===== config.mk =====
export PLATFORM = ihp-sg13g2
export DESIGN_NAME = led_pwm_blinker
export DESIGN_NICKNAME = d
export VERILOG_FILES = /design/src/rtl/led_pwm_blinker.sv
export SDC_FILE = /design/constraint.sdc
export NUM_CORES = 1
export LEC_CHECK = 0
export ABC_AREA = 1
export BUFFER_PORTS_ARGS = -buffer_cell sg13g2_buf_2
export CORE_MARGIN = 30
export CORE_UTILIZATION = 30
export DETAILED_ROUTE_END_ITERATION = 6
export GPL_ROUTABILITY_DRIVEN = 0
export PLACE_DENSITY = 0.44
export SLEW_MARGIN = 20
export SYNTH_ARGS = -nofsm -noshare
export SYNTH_HDL_FRONTEND = slang
export SYNTH_SLANG_ARGS = --single-unit

===== constraint.sdc =====
create_clock -name CLK -period 3 [get_ports CLK]
set_input_delay 0.6 -clock CLK [delete_from_list [all_inputs] [get_ports CLK]]
set_output_delay 0.6 -clock CLK [all_outputs]
set_load 0.005 [all_outputs]

===== src/rtl/led_pwm_blinker.sv =====
// -----------------------------------------------------------------------------
// led_pwm_blinker
//   Multi-channel LED driver. A shared prescaler divides the board clock into
//   ticks. Each tick advances a shared phase counter. Each phase wrap toggles a
//   shared blink flag. Every channel independently selects OFF, ON, BLINK or
//   PWM (phase < duty) and drives one registered LED pin.
//
// Ports
//   CLK    in   1         clock, rising edge
//   RESET  in   1         asynchronous reset, active-high
//   WE     in   1         write strobe, one write per cycle
//   WADDR  in   ADDR_W    0..CHANNELS-1 = channel config, CHANNELS = DIV
//   WDATA  in   WIDTH     write data: channel {mode[1:0], duty} or DIV value
//   LED    out  CHANNELS  registered LED drive, bit i = channel i
//   TICK   out  1         registered, one cycle per prescaler terminal count
//   WRAP   out  1         registered, one cycle per phase wrap max->0
// -----------------------------------------------------------------------------
module led_pwm_blinker #(
   parameter  int CHANNELS    = 5,
   parameter  int WIDTH       = 22,
   parameter  int DUTY_W      = 8,
   parameter  int DEFAULT_DIV = 8191,
   localparam int ADDR_W      = $clog2(CHANNELS + 1)
) (
   input  logic                CLK,
   input  logic                RESET,
   input  logic                WE,
   input  logic [ADDR_W-1:0]   WADDR,
   input  logic [WIDTH-1:0]    WDATA,
   output logic [CHANNELS-1:0] LED,
   output logic                TICK,
   output logic                WRAP
);

   typedef enum logic [1:0] {
      MODE_OFF   = 2'b00,
      MODE_ON    = 2'b01,
      MODE_BLINK = 2'b10,
      MODE_PWM   = 2'b11
   } mode_t;

   localparam logic [DUTY_W-1:0] DUTY_RESET = {1'b1, {(DUTY_W-1){1'b0}}};

   // Shared timebase
   logic [WIDTH-1:0]    r_presc;
   logic [WIDTH-1:0]    r_div;
   logic [DUTY_W-1:0]   r_phase;
   logic                r_blink;

   // Per-channel configuration
   mode_t               r_mode [CHANNELS];
   logic [DUTY_W-1:0]   r_duty [CHANNELS];

   // Registered outputs
   logic [CHANNELS-1:0] r_led;
   logic                r_tick;
   logic                r_wrap;

   logic                w_div_wr;
   logic                w_cfg_wr;
   logic                w_tick;
   logic                w_wrap;
   logic [CHANNELS-1:0] w_led_next;

   assign w_div_wr = WE && (WADDR == ADDR_W'(CHANNELS));
   assign w_cfg_wr = WE && (WADDR <  ADDR_W'(CHANNELS));

   // A DIV write restarts the timebase, so a terminal count coinciding with
   // it must not produce a tick (and hence no wrap or blink toggle either).
   assign w_tick = (r_presc == r_div) && !w_div_wr;
   assign w_wrap = w_tick && (r_phase == '1);

   always_comb begin
      // NOTE: default first so every path assigns every bit; no latch.
      w_led_next = '0;
      for (int i = 0; i < CHANNELS; i++) begin
         case (r_mode[i])
            MODE_OFF:   w_led_next[i] = 1'b0;
            MODE_ON:    w_led_next[i] = 1'b1;
            MODE_BLINK: w_led_next[i] = r_blink;
            MODE_PWM:   w_led_next[i] = (r_phase < r_duty[i]);
            default:    w_led_next[i] = 1'b0;
         endcase
      end
   end

   always_ff @(posedge CLK or posedge RESET) begin
      if (RESET) begin
         r_presc <= '0;
         r_phase <= '0;
         r_div   <= WIDTH'(DEFAULT_DIV);
         r_blink <= 1'b0;
         r_led   <= '0;
         r_tick  <= 1'b0;
         r_wrap  <= 1'b0;
         // NOTE: the config array is plain flops with defined reset values
         // (mode BLINK, half duty), not a RAM, so it is reset like any register.
         for (int i = 0; i < CHANNELS; i++) begin
            r_mode[i] <= MODE_BLINK;
            r_duty[i] <= DUTY_RESET;
         end
      end else begin
         // NOTE: non-blocking throughout, so LED/TICK/WRAP are computed from
         // the pre-edge counter and config values.
         r_led  <= w_led_next;
         r_tick <= w_tick;
         r_wrap <= w_wrap;

         if (w_div_wr) begin
            r_div   <= WDATA;
            r_presc <= '0;
            r_phase <= '0;
         end else if (w_tick) begin
            r_presc <= '0;
            r_phase <= r_phase + DUTY_W'(1);
         end else begin
            r_presc <= r_presc + WIDTH'(1);
         end

         if (w_wrap) begin
            r_blink <= ~r_blink;
         end

         for (int i = 0; i < CHANNELS; i++) begin
            if (w_cfg_wr && (WADDR == ADDR_W'(i))) begin
               r_mode[i] <= mode_t'(WDATA[DUTY_W+1:DUTY_W]);
               r_duty[i] <= WDATA[DUTY_W-1:0];
            end
         end
      end
   end

   assign LED  = r_led;
   assign TICK = r_tick;
   assign WRAP = r_wrap;

endmodule


Word-level counts from Yosys, hierarchy flattened:

Index checks and enable logic that the tools add are counted.

* $add $sub $neg: 2
* order comparisons: 6
* eq/ne operators: 22
* mux-type cells: 9
* bitwise gates (word level): 1
* reduce and logical (&&, ||, !) cells: 17

Operators by type and width (count)
* 22-bit two-way mux: 2
* 8-bit < comparator: 5
* 22-bit by 1-bit adder with 22-bit output, second input constant: 1
* 22-bit == test: 1
* 2-bit == test, second input constant: 10
* 1-bit case mux with 4 select lines: 5
* 8-bit two-way mux: 2
* 2-bit by 1-bit == test with 1-bit output, second input constant: 5
* 2-bit zero test: 5
* 1-bit logical AND: 9
* 8-bit by 1-bit adder with 8-bit output, second input constant: 1
* 8-bit == test, second input constant: 1
* 3-bit by 2-bit == test with 1-bit output, second input constant: 2
* 3-bit == test, second input constant: 2
* 3-bit by 1-bit == test with 1-bit output, second input constant: 1
* 3-bit zero test: 1
* 3-bit < comparator, second input constant: 1
* 2-bit nonzero test: 1
* 1-bit zero test: 1
* 1-bit inverter: 1

* register bits: 110
* input port bits: 28
* output and inout port bits: 7
* logic and storage cells: 74

Logic depth before layout (Yosys ltp):

Gate-level depths: netlist (run 1).

* word-level depth: 6
* gate-level depth with buffers: 12
* gate-level depth less buffers: 12

Worst setup path after synthesis (run 1):

OpenSTA, ideal clock, no wires.

* kind: input to register
* from: input port WADDR[0]
* to: register r_wrap, in the netlist WRAP
* setup time: 0.119 ns
* arrival: 1.746 ns
* required time: 2.881 ns
* setup slack: 1.135 ns
* cell stages on the path: 11
* buffers on the path: 1
* cells stage by stage: inv_1 nor2_1 nand2_1 buf_1 nand4_1 nor4_1 nand2_1 nor4_1 nand2_1 nor3_1 and3_1

* word-level cells in the longest chain between the ends: 5

RTL lines
* start, declared: line 28 `input logic [ADDR_W-1:0] WADDR,`
* 3-bit == test: line 65 `assign w_div_wr = WE && (WADDR == ADDR_W'(CHANNELS));`
* 1-bit logical AND: line 65
* 1-bit zero test: line 70 `assign w_tick = (r_presc == r_div) && !w_div_wr;`
* 1-bit logical AND: line 70
* 1-bit logical AND: line 71 `assign w_wrap = w_tick && (r_phase == '1);`
* net w_wrap: line 62 `logic w_wrap;`
* end signal, assigned: line 107 `r_wrap <= w_wrap;`
* end, declared: line 57 `logic r_wrap;`

The timed path passes the listed nets, and every way through them passes these cells.
A chain may end at the register's enable or synchronous reset.

Worst setup path in the final report (run 1):

* from: register r_presc[0]
* to: register r_presc[21]

* word-level cells in the longest chain between the ends: 4
* elaborated cells on any way between the ends: 5
* classes of those cells: 1 x add/sub; 1 x eq/ne; 2 x mux; 1 x reduce/logical

RTL lines
* start, declared: line 45 `logic [WIDTH-1:0] r_presc;`
* start signal, assigned: line 117 `r_presc <= r_presc + WIDTH'(1);`
* parallel branches: the longest is 2 deep, another holds 22-bit by 1-bit adder with 22-bit output
* 22-bit two-way mux *: line 113 `end else if (w_tick) begin`
* 22-bit two-way mux *: line 109 `if (w_div_wr) begin`

Mark *: on every way between the ends.

==> results of run 1 <==
[cell families after synthesis]
logic type	after synthesis	synth area share [%]
buffers and inverters	94	5.96
xor gates and xnor gates	23	3.55
AOI/OAI and AO/OA	125	12.6
muxes	6	1.16
DFF	110	57.3
and+or+nand+nor	222	19.5
[worst reg2reg max path: cells and delay by family, from the launching register on]
family / cells / stage delay, ps
DFF: 1 / 230
and+or+nand+nor: 11 / 1630
[through the flow]
| step | std cells | instance area, um2 | setup slack [ps] |
|---|---|---|---|
| finish | 649 | 10600 | 1000 |
| CTS | 649 | 10600 | 989 |
| floorplan | 580 | 9410 | 304 |
| detailed placement | 630 | 9840 | 849 |
| global route | 649 | 10600 | 738 |
| global placement | 630 | 9840 | 905 |
[routing by layer]
layer / routed length, um / vias up / GRT usage [%] / share of wire, %
Metal5: 0 / - / 0 / 0
Metal4: 339 / 0 / 0 / 2.0
Metal3: 8390 / 36 / 7.70 / 48
Metal2: 8660 / 1817 / 9.88 / 50
Metal1: - / 2144 / - / -
[cell type report]
type | instances | area [um2] | share of cell area [%]
clock buffers | 17 | 749 | 7.07
clock inverters | 2 | 10.9 | 0.103
inverters | 68 | 372 | 3.51
multi-input cells | 376 | 3460 | 32.7
flip-flops and latches | 110 | 5390 | 50.8
repair buffers | 76 | 613 | 5.79
[layout by cell type (no fill, tap or decap), types with 2 or more instances in the layout]
cell type	synthesis	layout
sg13g2_nor3_1	32	32
sg13g2_buf_16	0	16
sg13g2_a22oi_1	25	25
sg13g2_nand2_1	93	93
sg13g2_nor2b_1	5	5
sg13g2_nor3_2	5	5
sg13g2_o21ai_1	87	87
sg13g2_a21oi_1	12	12
sg13g2_xor2_1	12	12
sg13g2_buf_1	26	42
sg13g2_nor2_1	49	49
sg13g2_nor4_1	4	4
sg13g2_nand2b_1	5	5
sg13g2_nand3_1	13	13
sg13g2_nand2_2	2	2
sg13g2_buf_2	0	34
sg13g2_xnor2_1	11	11
sg13g2_inv_1	67	69
sg13g2_nand4_1	9	9
sg13g2_mux2_1	6	6
sg13g2_dfrbpq_1	110	110
[report_power, final]
group / internal, mW / switching (mW)
registers: 2.29 / 0.113
clock network: 0.801 / 0.416
logic: 0.171 / 0.215
[state kept, by name, indices dropped and copies added (netlist names)]
register  cells
r_blink       1
WRAP          1
r_div        22
r_duty       40
r_phase       8
r_presc      22
r_mode       10
TICK          1
LED           5
[worst max path at each step]
stage	from	endpoint	slack [ps]	depth (start not counted)
2_1_floorplan	RESET	LED[0]	300	1
5_1_grt	r_presc[0]	r_presc[21]	740	11
3_3_place_gp	WADDR[0]	r_blink	900	12
6_report	r_presc[0]	r_presc[21]	1000	11
4_1_cts	r_presc[0]	r_presc[21]	990	11
3_5_place_dp	WADDR[0]	r_phase[6]	850	12
==> results summary, run 1 <==
The run finished, with violations left. The final reports fail on max-fanout violations. The maximum buffer depth of the clock tree is 2. The number of nets in the finished design came out at 677. The Yosys warning count is 1. The diode insertion count for antenna repair is 0. The wire length of the first global-routing pass came out at between 20000 and 30000 um.

The count of input and output buffers is 34. The pin count of the biggest net entering global routing came out at 17. The placeable core region came out at 30700 um2. The post-synthesis cell type count is 26. The worst clock skew is approximately 23 ps. The cell with the most instances on the worst path is sg13g2_nor3_2. The fmax is 501 MHz. Setup violations remaining at the end of the flow were counted as 0. The number of cell instances on the worst register-to-register path came out at 11. Across the VDD grid, the largest voltage drop is 7.67 mV. Across the run, the number of max-cap violations was 0. After layout, the worst path uses 66.6% of the clock period. The cell area after synthesis came out at 9410 um2. Measured on the finished design, the core utilization comes to 34.5%.

Each instance of the synthesized netlist takes up on average 16.2 um2. Traced cell by cell, the critical path runs through nand2_2 > nor3_2 > nand4_1 > nor3_2 > nand4_1 > nor3_2 > nand3_1 > nor3_2 > nand2_2 > nand2b_2 > nor2b_2. Summing over every cut layer, the via total after detailed routing is 3997. The placed wire-length estimate came out at 13800 um. The number of remaining DRC errors is 0.

The leading register cell type out of synthesis is sg13g2_dfrbpq_1. The number of cells produced by synthesis is 580. The die area came out at ~56000 um2. The area share of the leading cell type in the synthesized netlist came out at 57.3%.

On the final layout, the worst hold slack is 286 ps. The number of sinks driven by the clock tree is 110. In the post-synthesis netlist, the cell with the most instances is sg13g2_dfrbpq_1. The hold violation count in the final report is 0.

The worst stage delay on the critical path is between 200 and 250 ps. The commonest cells after synthesis are 110 x sg13g2_dfrbpq_1, 93 x sg13g2_nand2_1, 87 x sg13g2_o21ai_1. The transition time at the pin with the least slew margin is between 300 and 400 ps. In the post-synthesis netlist, the biggest area contributors are sg13g2_dfrbpq_1 57%, sg13g2_o21ai_1 8.4%, sg13g2_nand2_1 7.2%. The required time of the worst setup path is 3170 ps.

Along the worst hold path, the cell count comes to 2. Dividing the detail-routed wire length by the instance count gives 26.8 um. The cts-stage hold buffer count is 0.

TritonCTS built the clock tree. The arrival time at the worst endpoint is 2170 ps. The capturing point of the worst reg2reg path is r_presc[21]. Measured against its own limit, the worst slew margin works out to 87.4%. After detailed routing, the number of vias per cell comes to 6.16.

The number of antenna violations at the first check in global routing is 0. The number of global-route vias before repair is 4230. The wire length after detailed routing is 17400 um. The worst hold path begins at r_mode[9]. The residual antenna-violating net count after detailed routing came out at 0. The max-fanout violation count came out at 1. The library cell contributing the largest single delay on the critical path is sg13g2_nand4_1. The clock latency at the later pin of the worst-skew pair came out at 310 ps.

Grouping stages by cell kind, the critical path spends the most delay in simple AND/OR/NAND/NOR gates. The starting density of the core came out at 30.6%. The worst setup path is of the flip-flop to flip-flop kind. The max-slew violation count is 0.

The fraction of the yosys area taken by sequential cells is 57.3%. The number of nets handed over by synthesis was 608. The vertical die dimension is 237 um. The CTS buffer count is 17. After layout, the design draws a total of 4.01 mW. Of the cells placed in the final design, the portion with a size suffix greater than 1 is 9.55%. The class of the most critical hold timing path is flip-flop to flip-flop. The violation count after the first detailed-route iteration is around 130. The worst register-to-register path begins at r_presc[0]. Setup repair after global routing left no endpoint under its margin. The count of TritonRoute iterations in the first routing pass is 4. The count of standard-cell rows is between 40 and 50.

The number of buffers and inverters on the critical path is 0. In this run the worst path has a maximum fanout of 4. The critical path endpoint category is a flip-flop. For hold timing, the worst endpoint is r_mode[9]. The CTS H-tree depth came out at 4.

The overall fraction of global-route tracks in use came out at 4.34%. sg13g2_dfrbpq_1 takes more of the synthesized area than any other cell. After clock tree synthesis, the clock-pin slew on the worst setup and hold paths is roughly 30 ps.

The fill cell total of the finished layout came out at 1984. The leakage power came out at 1310 nW. The power density over the cells came out at ~380 nW/um2.

The I/O pin total is 35. The layout overhead on the synthesized area is 12.6%. The clock period minus final worst setup slack came out at 2000 ps. The overflow left after global routing is 0. CTS placed an instance of sg13g2_buf_8 at the clock tree root. STA classifies the critical path startpoint as a flip-flop. The die span in x came out at 237 um. The number of gates resized after CTS came out at 0. The inserted tap cell count is 0.

The setup fix buffers added after clock tree synthesis is 0. The synthesis-stage register bit count is 110. Setup total negative slack on the finished layout was measured at 0 ps. The setup slack of the worst register-to-register path came out at roughly 1000 ps.
Power figures use the tool's default switching activity.
==> run 2, diff against run 1 <==
--- a/config.mk
+++ b/config.mk
@@ -5,7 +5,7 @@
 export SDC_FILE = /design/constraint.sdc
 export NUM_CORES = 1
 export LEC_CHECK = 0
-export ABC_AREA = 1
+export ABC_AREA = 0
 export BUFFER_PORTS_ARGS = -buffer_cell sg13g2_buf_2
 export CORE_MARGIN = 30
 export CORE_UTILIZATION = 30
==> constraint.sdc (replaced) <==
create_clock -name CLK -period 2 [get_ports CLK]
set_input_delay 0.4 -clock CLK [delete_from_list [all_inputs] [get_ports CLK]]
set_output_delay 0.4 -clock CLK [all_outputs]
set_load 0.005 [all_outputs]
==> run 2 against run 1 <==
The run still ends with max-fanout violations unresolved. Final cell count down 8.5%. Die area up 3.3%. Clock-buffer cell count unchanged. Global-route usage down 0.13 points. Area after synthesis up 4.4%. Flip-flop and latch count unchanged. Combinational power up 72%. Maximum frequency up 22%. Clock power up 50%. Critical endpoint is now r_presc[10]. Largest power group unchanged. Highest routed layer unchanged.
==> results summary, run 2 <==
Result of the run: finished, violations left (unchanged). Violations in the final reports: max-fanout violations (unchanged). The number of global-route vias before repair is 3953 (was 4230). The required time of the worst setup path is 2180 ps (was 3170 ps). The Yosys warning count was 1 (unchanged). Biggest regs: r_duty x40, r_div x22, r_presc x22 (unchanged). The portion of the clock cycle consumed by the worst path in the final layout is 82.1% (was 66.6%).

The fraction of final layout cells sized beyond drive strength 1 is 9.76% (was 9.55%). The area share of the leading cell type in the synthesized netlist is 54.8% (was 57.3%). The final-report setup violation count is 0 (unchanged). The worst stage delay on the critical path is 390 ps (was 240 ps). The type of the setup path with the least slack is flip-flop to flip-flop (unchanged). The wire length of the first global-routing pass came out at 27400 um (was 27500 um). The post-synthesis cell type count was 32 (was 26). The I/O pin total came out at 35 (unchanged).

Critical path, cell by cell: xor2_1 > nor3_1 > nand4_1 > o21ai_1 > buf_1 > nor2_1 (was nand2_2 > nor3_2 > nand4_1 > nor3_2 > nand4_1 > nor3_2 > nand3_1 > nor3_2 > nand2_2 > nand2b_2 > nor2b_2). The remaining max-slew budget at the tightest pin is 85.2% (was 87.4%). The startpoint kind of the worst setup timing path is a flip-flop (unchanged). The clock latency at the later pin of the worst-skew pair came out at 300 ps (was 310 ps). The flip-flop count of the largest register after layout is 40 (unchanged). The share of power burned in the clock network is 29.6% (was 30.4%). The CTS H-tree depth came out at 4 (unchanged). The net count after synthesis is 553 (was 608).

The switching share of power came to 18.2% (was 18.5%). The library cell contributing the largest single delay on the critical path was sg13g2_o21ai_1 (was sg13g2_nand4_1). The class of the most critical hold timing path is primary input to flip-flop (was flip-flop to flip-flop). The placed wire-length estimate came out at 13600 um (was 13800 um). The count of TritonRoute iterations in the first routing pass was 4 (unchanged). The sequential fraction of design power came out at 59.7% (was 60.0%). The wire length after detailed routing is 17600 um (was 17400 um). The worst vdd rail ir drop is 6.42 mV (was 7.67 mV). The fmax came out at 609 MHz (was 501 MHz). The residual antenna-violating net count after detailed routing came out at 0 (unchanged). The CTS buffer count came out at 17 (unchanged). The cell accounting for the most synthesized area was sg13g2_dfrbpq_1 (unchanged). The max-fanout violation count came to 1 (unchanged). The count of input and output buffers is 34 (unchanged).

The leakage power came out at 1380 nW (was 1310 nW). The number of vias per cell came to 6.20 (was 6.16). The power density over the cells came out at 564 nW/um2 (was 378 nW/um2). The die span in x came out at 241 um (was 237 um).

The overall fraction of global-route tracks in use came out at 4.21% (was 4.34%). List of most frequent post-synthesis cells: 110 x sg13g2_dfrbpq_1, 49 x sg13g2_mux2_1, 39 x sg13g2_nand2_1, 39 x sg13g2_nor2_1, 37 x sg13g2_o21ai_1 (was 110 x sg13g2_dfrbpq_1, 93 x sg13g2_nand2_1, 87 x sg13g2_o21ai_1). The register with the highest flop count is r_duty (unchanged). The overflow left after global routing is 0 (unchanged). The synthesis-stage register bit count is 110 (unchanged). The placeable core region came out at 32100 um2 (was 30700 um2). The filler-free cell count of the finished design came out at 594 (was 649). The number of gates resized after CTS is 0 (unchanged).

The max capacitance violation total came out at 0 (unchanged). The arrival time at the worst endpoint is 1820 ps (was 2170 ps). The clock period minus final worst setup slack was 1640 ps (was 2000 ps).

The fraction of the yosys area taken by sequential cells came out at 54.8% (was 57.3%). The cell area after synthesis is 9830 um2 (was 9410 um2). The number of sinks driven by the clock tree is 110 (unchanged).

The cell-internal power is 5.05 mW (was 3.27 mW). The number of buffers and inverters on the critical path came out at 1 (was 0). The final hold slack is 250 ps (was 286 ps). The maximum fanout count along the critical path came out at 8 (was 4). The power dissipated by switching net loads is 1.12 mW (was 0.744 mW). The maximum buffer depth of the clock tree is 2 (unchanged). The cts-stage hold buffer count is 0 (unchanged).

The cell type group with the largest total delay on the critical path is simple AND/OR/NAND/NOR gates (unchanged). The leading register cell type out of synthesis is sg13g2_dfrbpq_1 (unchanged). The number of cells produced by synthesis is 525 (was 580). The transition time at the pin with the least slew margin is 370 ps (was 315 ps). The pin count of the biggest net entering global routing is 17 (unchanged). The routed length per instance came out at 29.6 um (was 26.8 um). The synthesized area per cell came out at 18.7 um2 (was 16.2 um2). The clock transition at the registers of the reported paths is 30 ps (about the same). The layout overhead on the synthesized area is 11.5% (was 12.6%). The cell count after placement came out at 575 (was 630).

The violation count after the first detailed-route iteration is 112 (was 127). The diode insertion count for antenna repair came to 0 (unchanged). The clock tree root buffer cell is sg13g2_buf_8 (unchanged). Unrepaired setup endpoints after global routing: no (unchanged). Synth top area cells: sg13g2_dfrbpq_1 55%, sg13g2_mux2_1 9.0%, sg13g2_xnor2_1 4.1% (was sg13g2_dfrbpq_1 57%, sg13g2_o21ai_1 8.4%, sg13g2_nand2_1 7.2%). The most common library cell in the layout ignoring fill and taps is sg13g2_dfrbpq_1 (unchanged).

The number of nets in the finished design came out at 622 (was 677). The count of standard-cell rows is 47 (was 46). The die area came to 58100 um2 (was 56200 um2). The combinational cell fraction of total power is 10.7% (was 9.6%). The end-of-flow core utilization was 34.2% (was 34.5%). The setup fix buffers added after clock tree synthesis was 0 (unchanged). The hold violation count in the final report came to 0 (unchanged). The max-slew violation count is 0 (unchanged).

The final-layout setup total negative slack came out at 0 ps (unchanged). The critical path endpoint category is a flip-flop (unchanged). The worst clock skew is 10.2 ps (was 23.5 ps).

The inserted tap cell count is 0 (unchanged). The dominant cell by count in the synthesized netlist is sg13g2_dfrbpq_1 (unchanged). The number of remaining DRC errors came out at 0 (unchanged). Commonest cells after routing, fill and taps aside: 110 x sg13g2_dfrbpq_1, 49 x sg13g2_mux2_1, 44 x sg13g2_buf_1 (was 110 x sg13g2_dfrbpq_1, 93 x sg13g2_nand2_1, 87 x sg13g2_o21ai_1). The starting density of the core came out at 30.7% (was 30.6%).

The vertical die dimension is 241 um (was 237 um). The fill cell total of the finished layout came out at 2062 (was 1984). The CTS tree is built (unchanged).

The number of antenna violations at the first check in global routing came out at 0 (unchanged). The detailed-route via count is 3685 (was 3997).
==> run 2: cell types whose count changed after synthesis, sizes merged, moves of 11 or more <==
cell    previous run  this run
nor2b              6        17
nand2b             6        35
nand2             95        40
inv               68        21
o21ai             87        37
xnor2             11        28
mux2               6        49
nor3              37        10
a22oi             25         4
xor2              12        24
==> run 2: power groups by stage <==
stage               clock network [mW]  logic (mW)  registers [mW]
global placement                     0       0.663            3.71
floorplan                            0       0.523            3.65
CTS                               1.87       0.675            3.69
global route                      1.94       0.750            3.73
finish                            1.83       0.662            3.69
detailed placement                   0       0.667            3.72
==> run 2: logic make-up after synthesis <==
kind of cell / after synthesis / synth area share [%]
AOI/OAI and AO/OA: 68 / 6.76
muxes: 49 / 9.05
xor gates and xnor gates: 52 / 7.68
and+or+nand+nor: 195 / 17.7
buffers and inverters: 51 / 4.02
DFF: 110 / 54.8
==> run 2: stage by stage <==
step / instance area (um2) / setup slack, ps / power, mW
floorplan: 9830 / 429 / 4.18
global placement: 10200 / 304 / 4.37
detailed placement: 10200 / 260 / 4.38
CTS: 11000 / 333 / 6.24
global route: 11000 / 138 / 6.42
finish: 11000 / 357 / 6.18
==> run 2: worst reg2reg max path: stages, from the launching register on <==
cell	delay, ps
sg13g2_dfrbpq_1	220
sg13g2_xor2_1	130
sg13g2_nor3_1	210
sg13g2_nand4_1	270
sg13g2_o21ai_1	390
sg13g2_buf_1	240
sg13g2_nor2_1	70
==> run 2: metal layers <==
metal | up-vias | wire length (um) | GRT usage [%]
Metal1 | 1997 | - | -
Metal2 | 1650 | 9570 | 10.4
Metal3 | 38 | 7810 | 6.82
Metal4 | 0 | 225 | 0
Metal5 | - | 0 | 0
==> run 2: final timing paths <==
check,start,to,slack [ps],cells past startpoint
worst max register to register,r_presc[17],r_presc[10],360,6
worst min-delay path,WDATA[12],r_div[12],250,2
worst max-delay path,r_presc[17],r_presc[10],360,6
min in group asynchronous,RESET,TICK,350,2
worst min register to register,r_mode[9],r_mode[9],290,2
max in group asynchronous,RESET,r_duty[12],1100,4
==> run 2: layout make-up <==
cell class,count,area (um2),area share (%)
inverters,21,116,1.06
repair buffers,80,646,5.90
clock buffers,17,749,6.84
clock inverters,2,10.9,0.0994
flip-flops and latches,110,5390,49.2
multi-input cells,364,4040,36.9
==> run 3, diff against run 2 <==
--- a/config.mk
+++ b/config.mk
@@ -5,7 +5,7 @@
 export SDC_FILE = /design/constraint.sdc
 export NUM_CORES = 1
 export LEC_CHECK = 0
-export ABC_AREA = 0
+export ABC_AREA = 1
 export BUFFER_PORTS_ARGS = -buffer_cell sg13g2_buf_2
 export CORE_MARGIN = 30
 export CORE_UTILIZATION = 30
==> constraint.sdc (replaced) <==
create_clock -name CLK -period 1.59 [get_ports CLK]
set_input_delay 0.318 -clock CLK [delete_from_list [all_inputs] [get_ports CLK]]
set_output_delay 0.318 -clock CLK [all_outputs]
set_load 0.005 [all_outputs]
==> run 3 against run 2 <==
The run ends with max-fanout violations, negative setup slack unresolved. Sequential share of layout area is 1.2 points lower. Worst setup slack worse by 420 ps. Critical path depth rose by 7. Clock skew is 7.0 ps lower. Highest routed layer unchanged. Via count rose by 16%. Non-clock buffer count increased by 54. Hold slack got worse by 88 ps.
==> results summary, run 3 (synthesis gave the netlist of run 1 again) <==
Result of the run: finished, violations left (unchanged). Violations in the final reports: max-fanout violations, negative setup slack (was max-fanout violations). The setup slack of the worst register-to-register path is -60 ps (was 360 ps). Unrepaired setup endpoints after global routing: yes (was no).

The placed wire-length estimate came out at 14100 um (was 13600 um). Biggest regs: r_duty x40, r_div x22, r_presc x22 (unchanged). The max-slew violation count came out at 0 (unchanged).

The cell type group with the largest total delay on the critical path is simple AND/OR/NAND/NOR gates (unchanged). The post-route worst setup slack is -61.8 ps (was 357 ps). The capture point of the worst path is r_presc[21] (was r_presc[10]). The cell count after placement came out at 666 (was 575). The placed instance area came out at 10100 um2 (was 10200 um2). The number of cells on the worst hold path is 2 (unchanged). The total number of cells along the worst setup path was 13 (was 6). The max-fanout violation count is 1 (unchanged). The most common library cell in the layout ignoring fill and taps is sg13g2_dfrbpq_1 (unchanged).

The class of the most critical hold timing path is primary input to flip-flop (unchanged). The leakage power is 1270 nW (was 1380 nW). Commonest cells after routing, fill and taps aside: 105 x sg13g2_dfrbpq_1, 89 x sg13g2_nand2_1, 87 x sg13g2_o21ai_1 (was 110 x sg13g2_dfrbpq_1, 49 x sg13g2_mux2_1, 44 x sg13g2_buf_1).

The inserted tap cell count is 0 (unchanged). The pin count of the biggest net entering global routing is 17 (unchanged). The worst vdd rail ir drop came out at 10.8 mV (was 6.42 mV). The clock tree root buffer cell is sg13g2_buf_8 (unchanged).

The routed length per instance came out at 25.8 um (was 29.6 um). The overall fraction of global-route tracks in use came to 4.47% (was 4.21%). The wire length after detailed routing is 18300 um (was 17600 um). The maximum buffer depth of the clock tree came out at 2 (unchanged). The area used by sequential logic in the layout came to 5400 um2 (was 5390 um2). The arrival time at the worst endpoint is 1830 ps (was 1820 ps). The portion of the clock cycle consumed by the worst path in the final layout is 104% (was 82.1%). The number of nets in the finished design came out at 735 (was 622). The max capacitance violation total is 0 (unchanged). The final-layout setup total negative slack is -73.0 ps (was 0 ps). The number of vias per cell came out at 6.06 (was 6.20). The setup slack at placement is -250 ps (was 260 ps). The wire length of the first global-routing pass came out at 28400 um (was 27400 um). The remaining max-slew budget at the tightest pin is 89.7% (was 85.2%). The layout overhead on the synthesized area came out at 19.4% (was 11.5%). The CTS tree is built (unchanged).

The count of input and output buffers is 34 (unchanged). The die area came to 56200 um2 (was 58100 um2). The overflow left after global routing came to 0 (unchanged).

The fmax is 605 MHz (was 609 MHz). The most numerous cell type found on the critical path is sg13g2_nor3_2. The maximum fanout count along the critical path came out at 4 (was 8). The flip-flop count of the largest register after layout is 40 (unchanged).

The worst stage delay on the critical path came out at 190 ps (was 390 ps). The fill cell total of the finished layout came to 1983 (was 2062). The critical register-to-register path startpoint is r_presc[1] (was r_presc[17]). The I/O pin total is 35 (unchanged). The number of buffers and inverters on the critical path is 2 (was 1). The clock latency at the later pin of the worst-skew pair came out at 300 ps (about the same). The required time of the worst setup path came to 1770 ps (was 2180 ps). The die span in x came to 237 um (was 241 um).

The combined area of the multi-input logic cells came out at 3620 um2 (was 4040 um2). The clock period minus final worst setup slack came out at 1650 ps (was 1640 ps). The number of remaining DRC errors is 0 (unchanged). The number of cell instances on the worst register-to-register path came out at 13 (was 6). The critical path endpoint category is a flip-flop (unchanged). The startpoint kind of the worst setup timing path is a flip-flop (unchanged).

The number of global-route vias before repair came out at 4503 (was 3953). The library cell contributing the largest single delay on the critical path is sg13g2_dfrbpq_1 (was sg13g2_o21ai_1). The number of sinks driven by the clock tree came to 110 (unchanged). The final-report setup violation count is 2 (was 0). The number of antenna violations at the first check in global routing is 0 (unchanged).

The capturing point of the worst reg2reg path is r_presc[21] (was r_presc[10]). The detailed-route via count came out at 4281 (was 3685). The worst clock skew came out at 3.21 ps (was 10.2 ps).

The starting density of the core is 30.6% (was 30.7%). The filler-free cell count of the finished design is 707 (was 594). The CTS buffer count was 17 (unchanged). The launching element of the worst setup path is r_presc[1] (was r_presc[17]). The clock transition at the registers of the reported paths came out at 30 ps (about the same).

The hold violation count in the final report came to 0 (unchanged). The cts-stage hold buffer count is 0 (unchanged). The fraction of final layout cells sized beyond drive strength 1 is 15.8% (was 9.76%). The post-layout instance area is 11200 um2 (was 11000 um2). The CTS H-tree depth is 4 (unchanged). The critical hold path startpoint is WDATA[12] (unchanged). The diode insertion count for antenna repair came out at 0 (unchanged). The violation count after the first detailed-route iteration is 150 (was 112). The placeable core region is 30700 um2 (was 32100 um2). The type of the setup path with the least slack is flip-flop to flip-flop (unchanged). The vertical die dimension is 237 um (was 241 um). The register with the highest flop count is r_duty (unchanged). The count of TritonRoute iterations in the first routing pass came to 4 (unchanged). The transition time at the pin with the least slew margin is 257 ps (was 370 ps). The power density over the cells was 680 nW/um2 (was 564 nW/um2). Critical path, cell by cell: nand2_2 > nor3_2 > nand4_1 > nor3_2 > nand4_1 > buf_2 > nor3_2 > nand3_1 > buf_4 > nor3_2 > nand2_2 > nand2b_2 > nor2b_2 (was xor2_1 > nor3_1 > nand4_1 > o21ai_1 > buf_1 > nor2_1). The residual antenna-violating net count after detailed routing is 0 (unchanged). The count of standard-cell rows was 46 (was 47).
-- run 3: changes by cell type in the layout (fill, tap and decap cells not counted), moves of 12 or more --
cell             before  now
sg13g2_nor3_1         9   23
sg13g2_inv_1         22   64
sg13g2_nor2b_1       17    4
sg13g2_nand2_1       39   89
sg13g2_xor2_1        24   12
sg13g2_buf_1         44   85
sg13g2_a22oi_1        4   25
sg13g2_o21ai_1       37   87
sg13g2_nand2b_1      35    5
sg13g2_nor3_2         1   14
sg13g2_xnor2_1       28   11
sg13g2_mux2_1        49    6
-- run 3: worst min-delay path by stage --
stage | to | slack (ps)
floorplan | r_duty[11] | 270
global placement | r_mode[1] | 280
detailed placement | r_duty[38] | 280
CTS | r_div[12] | 150
global route | r_div[10] | 150
finish | r_div[12] | 160
-- run 3: timing repair --
action,in CTS,in global routing
setup endpoints to repair,3,26
gates resized for setup,2,37
pin swaps,0,16
setup buffers,12,14
-- run 3: cell type report --
type | count | share of cell area (%)
Sequential cell | 110 | 48.0
Multi-Input combinational cell | 376 | 32.2
Timing Repair Buffer | 134 | 9.68
Clock buffer | 17 | 6.66
Inverter | 68 | 3.39
Clock inverter | 2 | 0.0968
-- run 3: power by group --
| part | internal, mW | switching [mW] |
|---|---|---|
| Clock | 1.51 | 0.781 |
| Sequential | 4.33 | 0.198 |
| Combinational | 0.369 | 0.458 |
-- run 3: per-layer routing --
metal   vias to the layer above  part of all wire, %  global-route usage, %  wire, um
Metal5                        -                    0                      0         0
Metal4                        0                  2.1                      0       384
Metal3                       59                   48                   7.87      8720
Metal2                     1960                   50                   10.2      9150
Metal1                     2262                    -                      -         -
-- run 3: metrics by stage --
stage | hold slack [ps] | power (mW) | utilization [%]
6_report | 162 | 7.65 | 36.6
3_3_place_gp | 278 | 5.34 | 33.0
4_1_cts | 147 | 7.68 | 35.8
2_1_floorplan | 268 | 5.05 | -
5_1_grt | 147 | 7.94 | 36.6
3_5_place_dp | 282 | 5.36 | 33.0
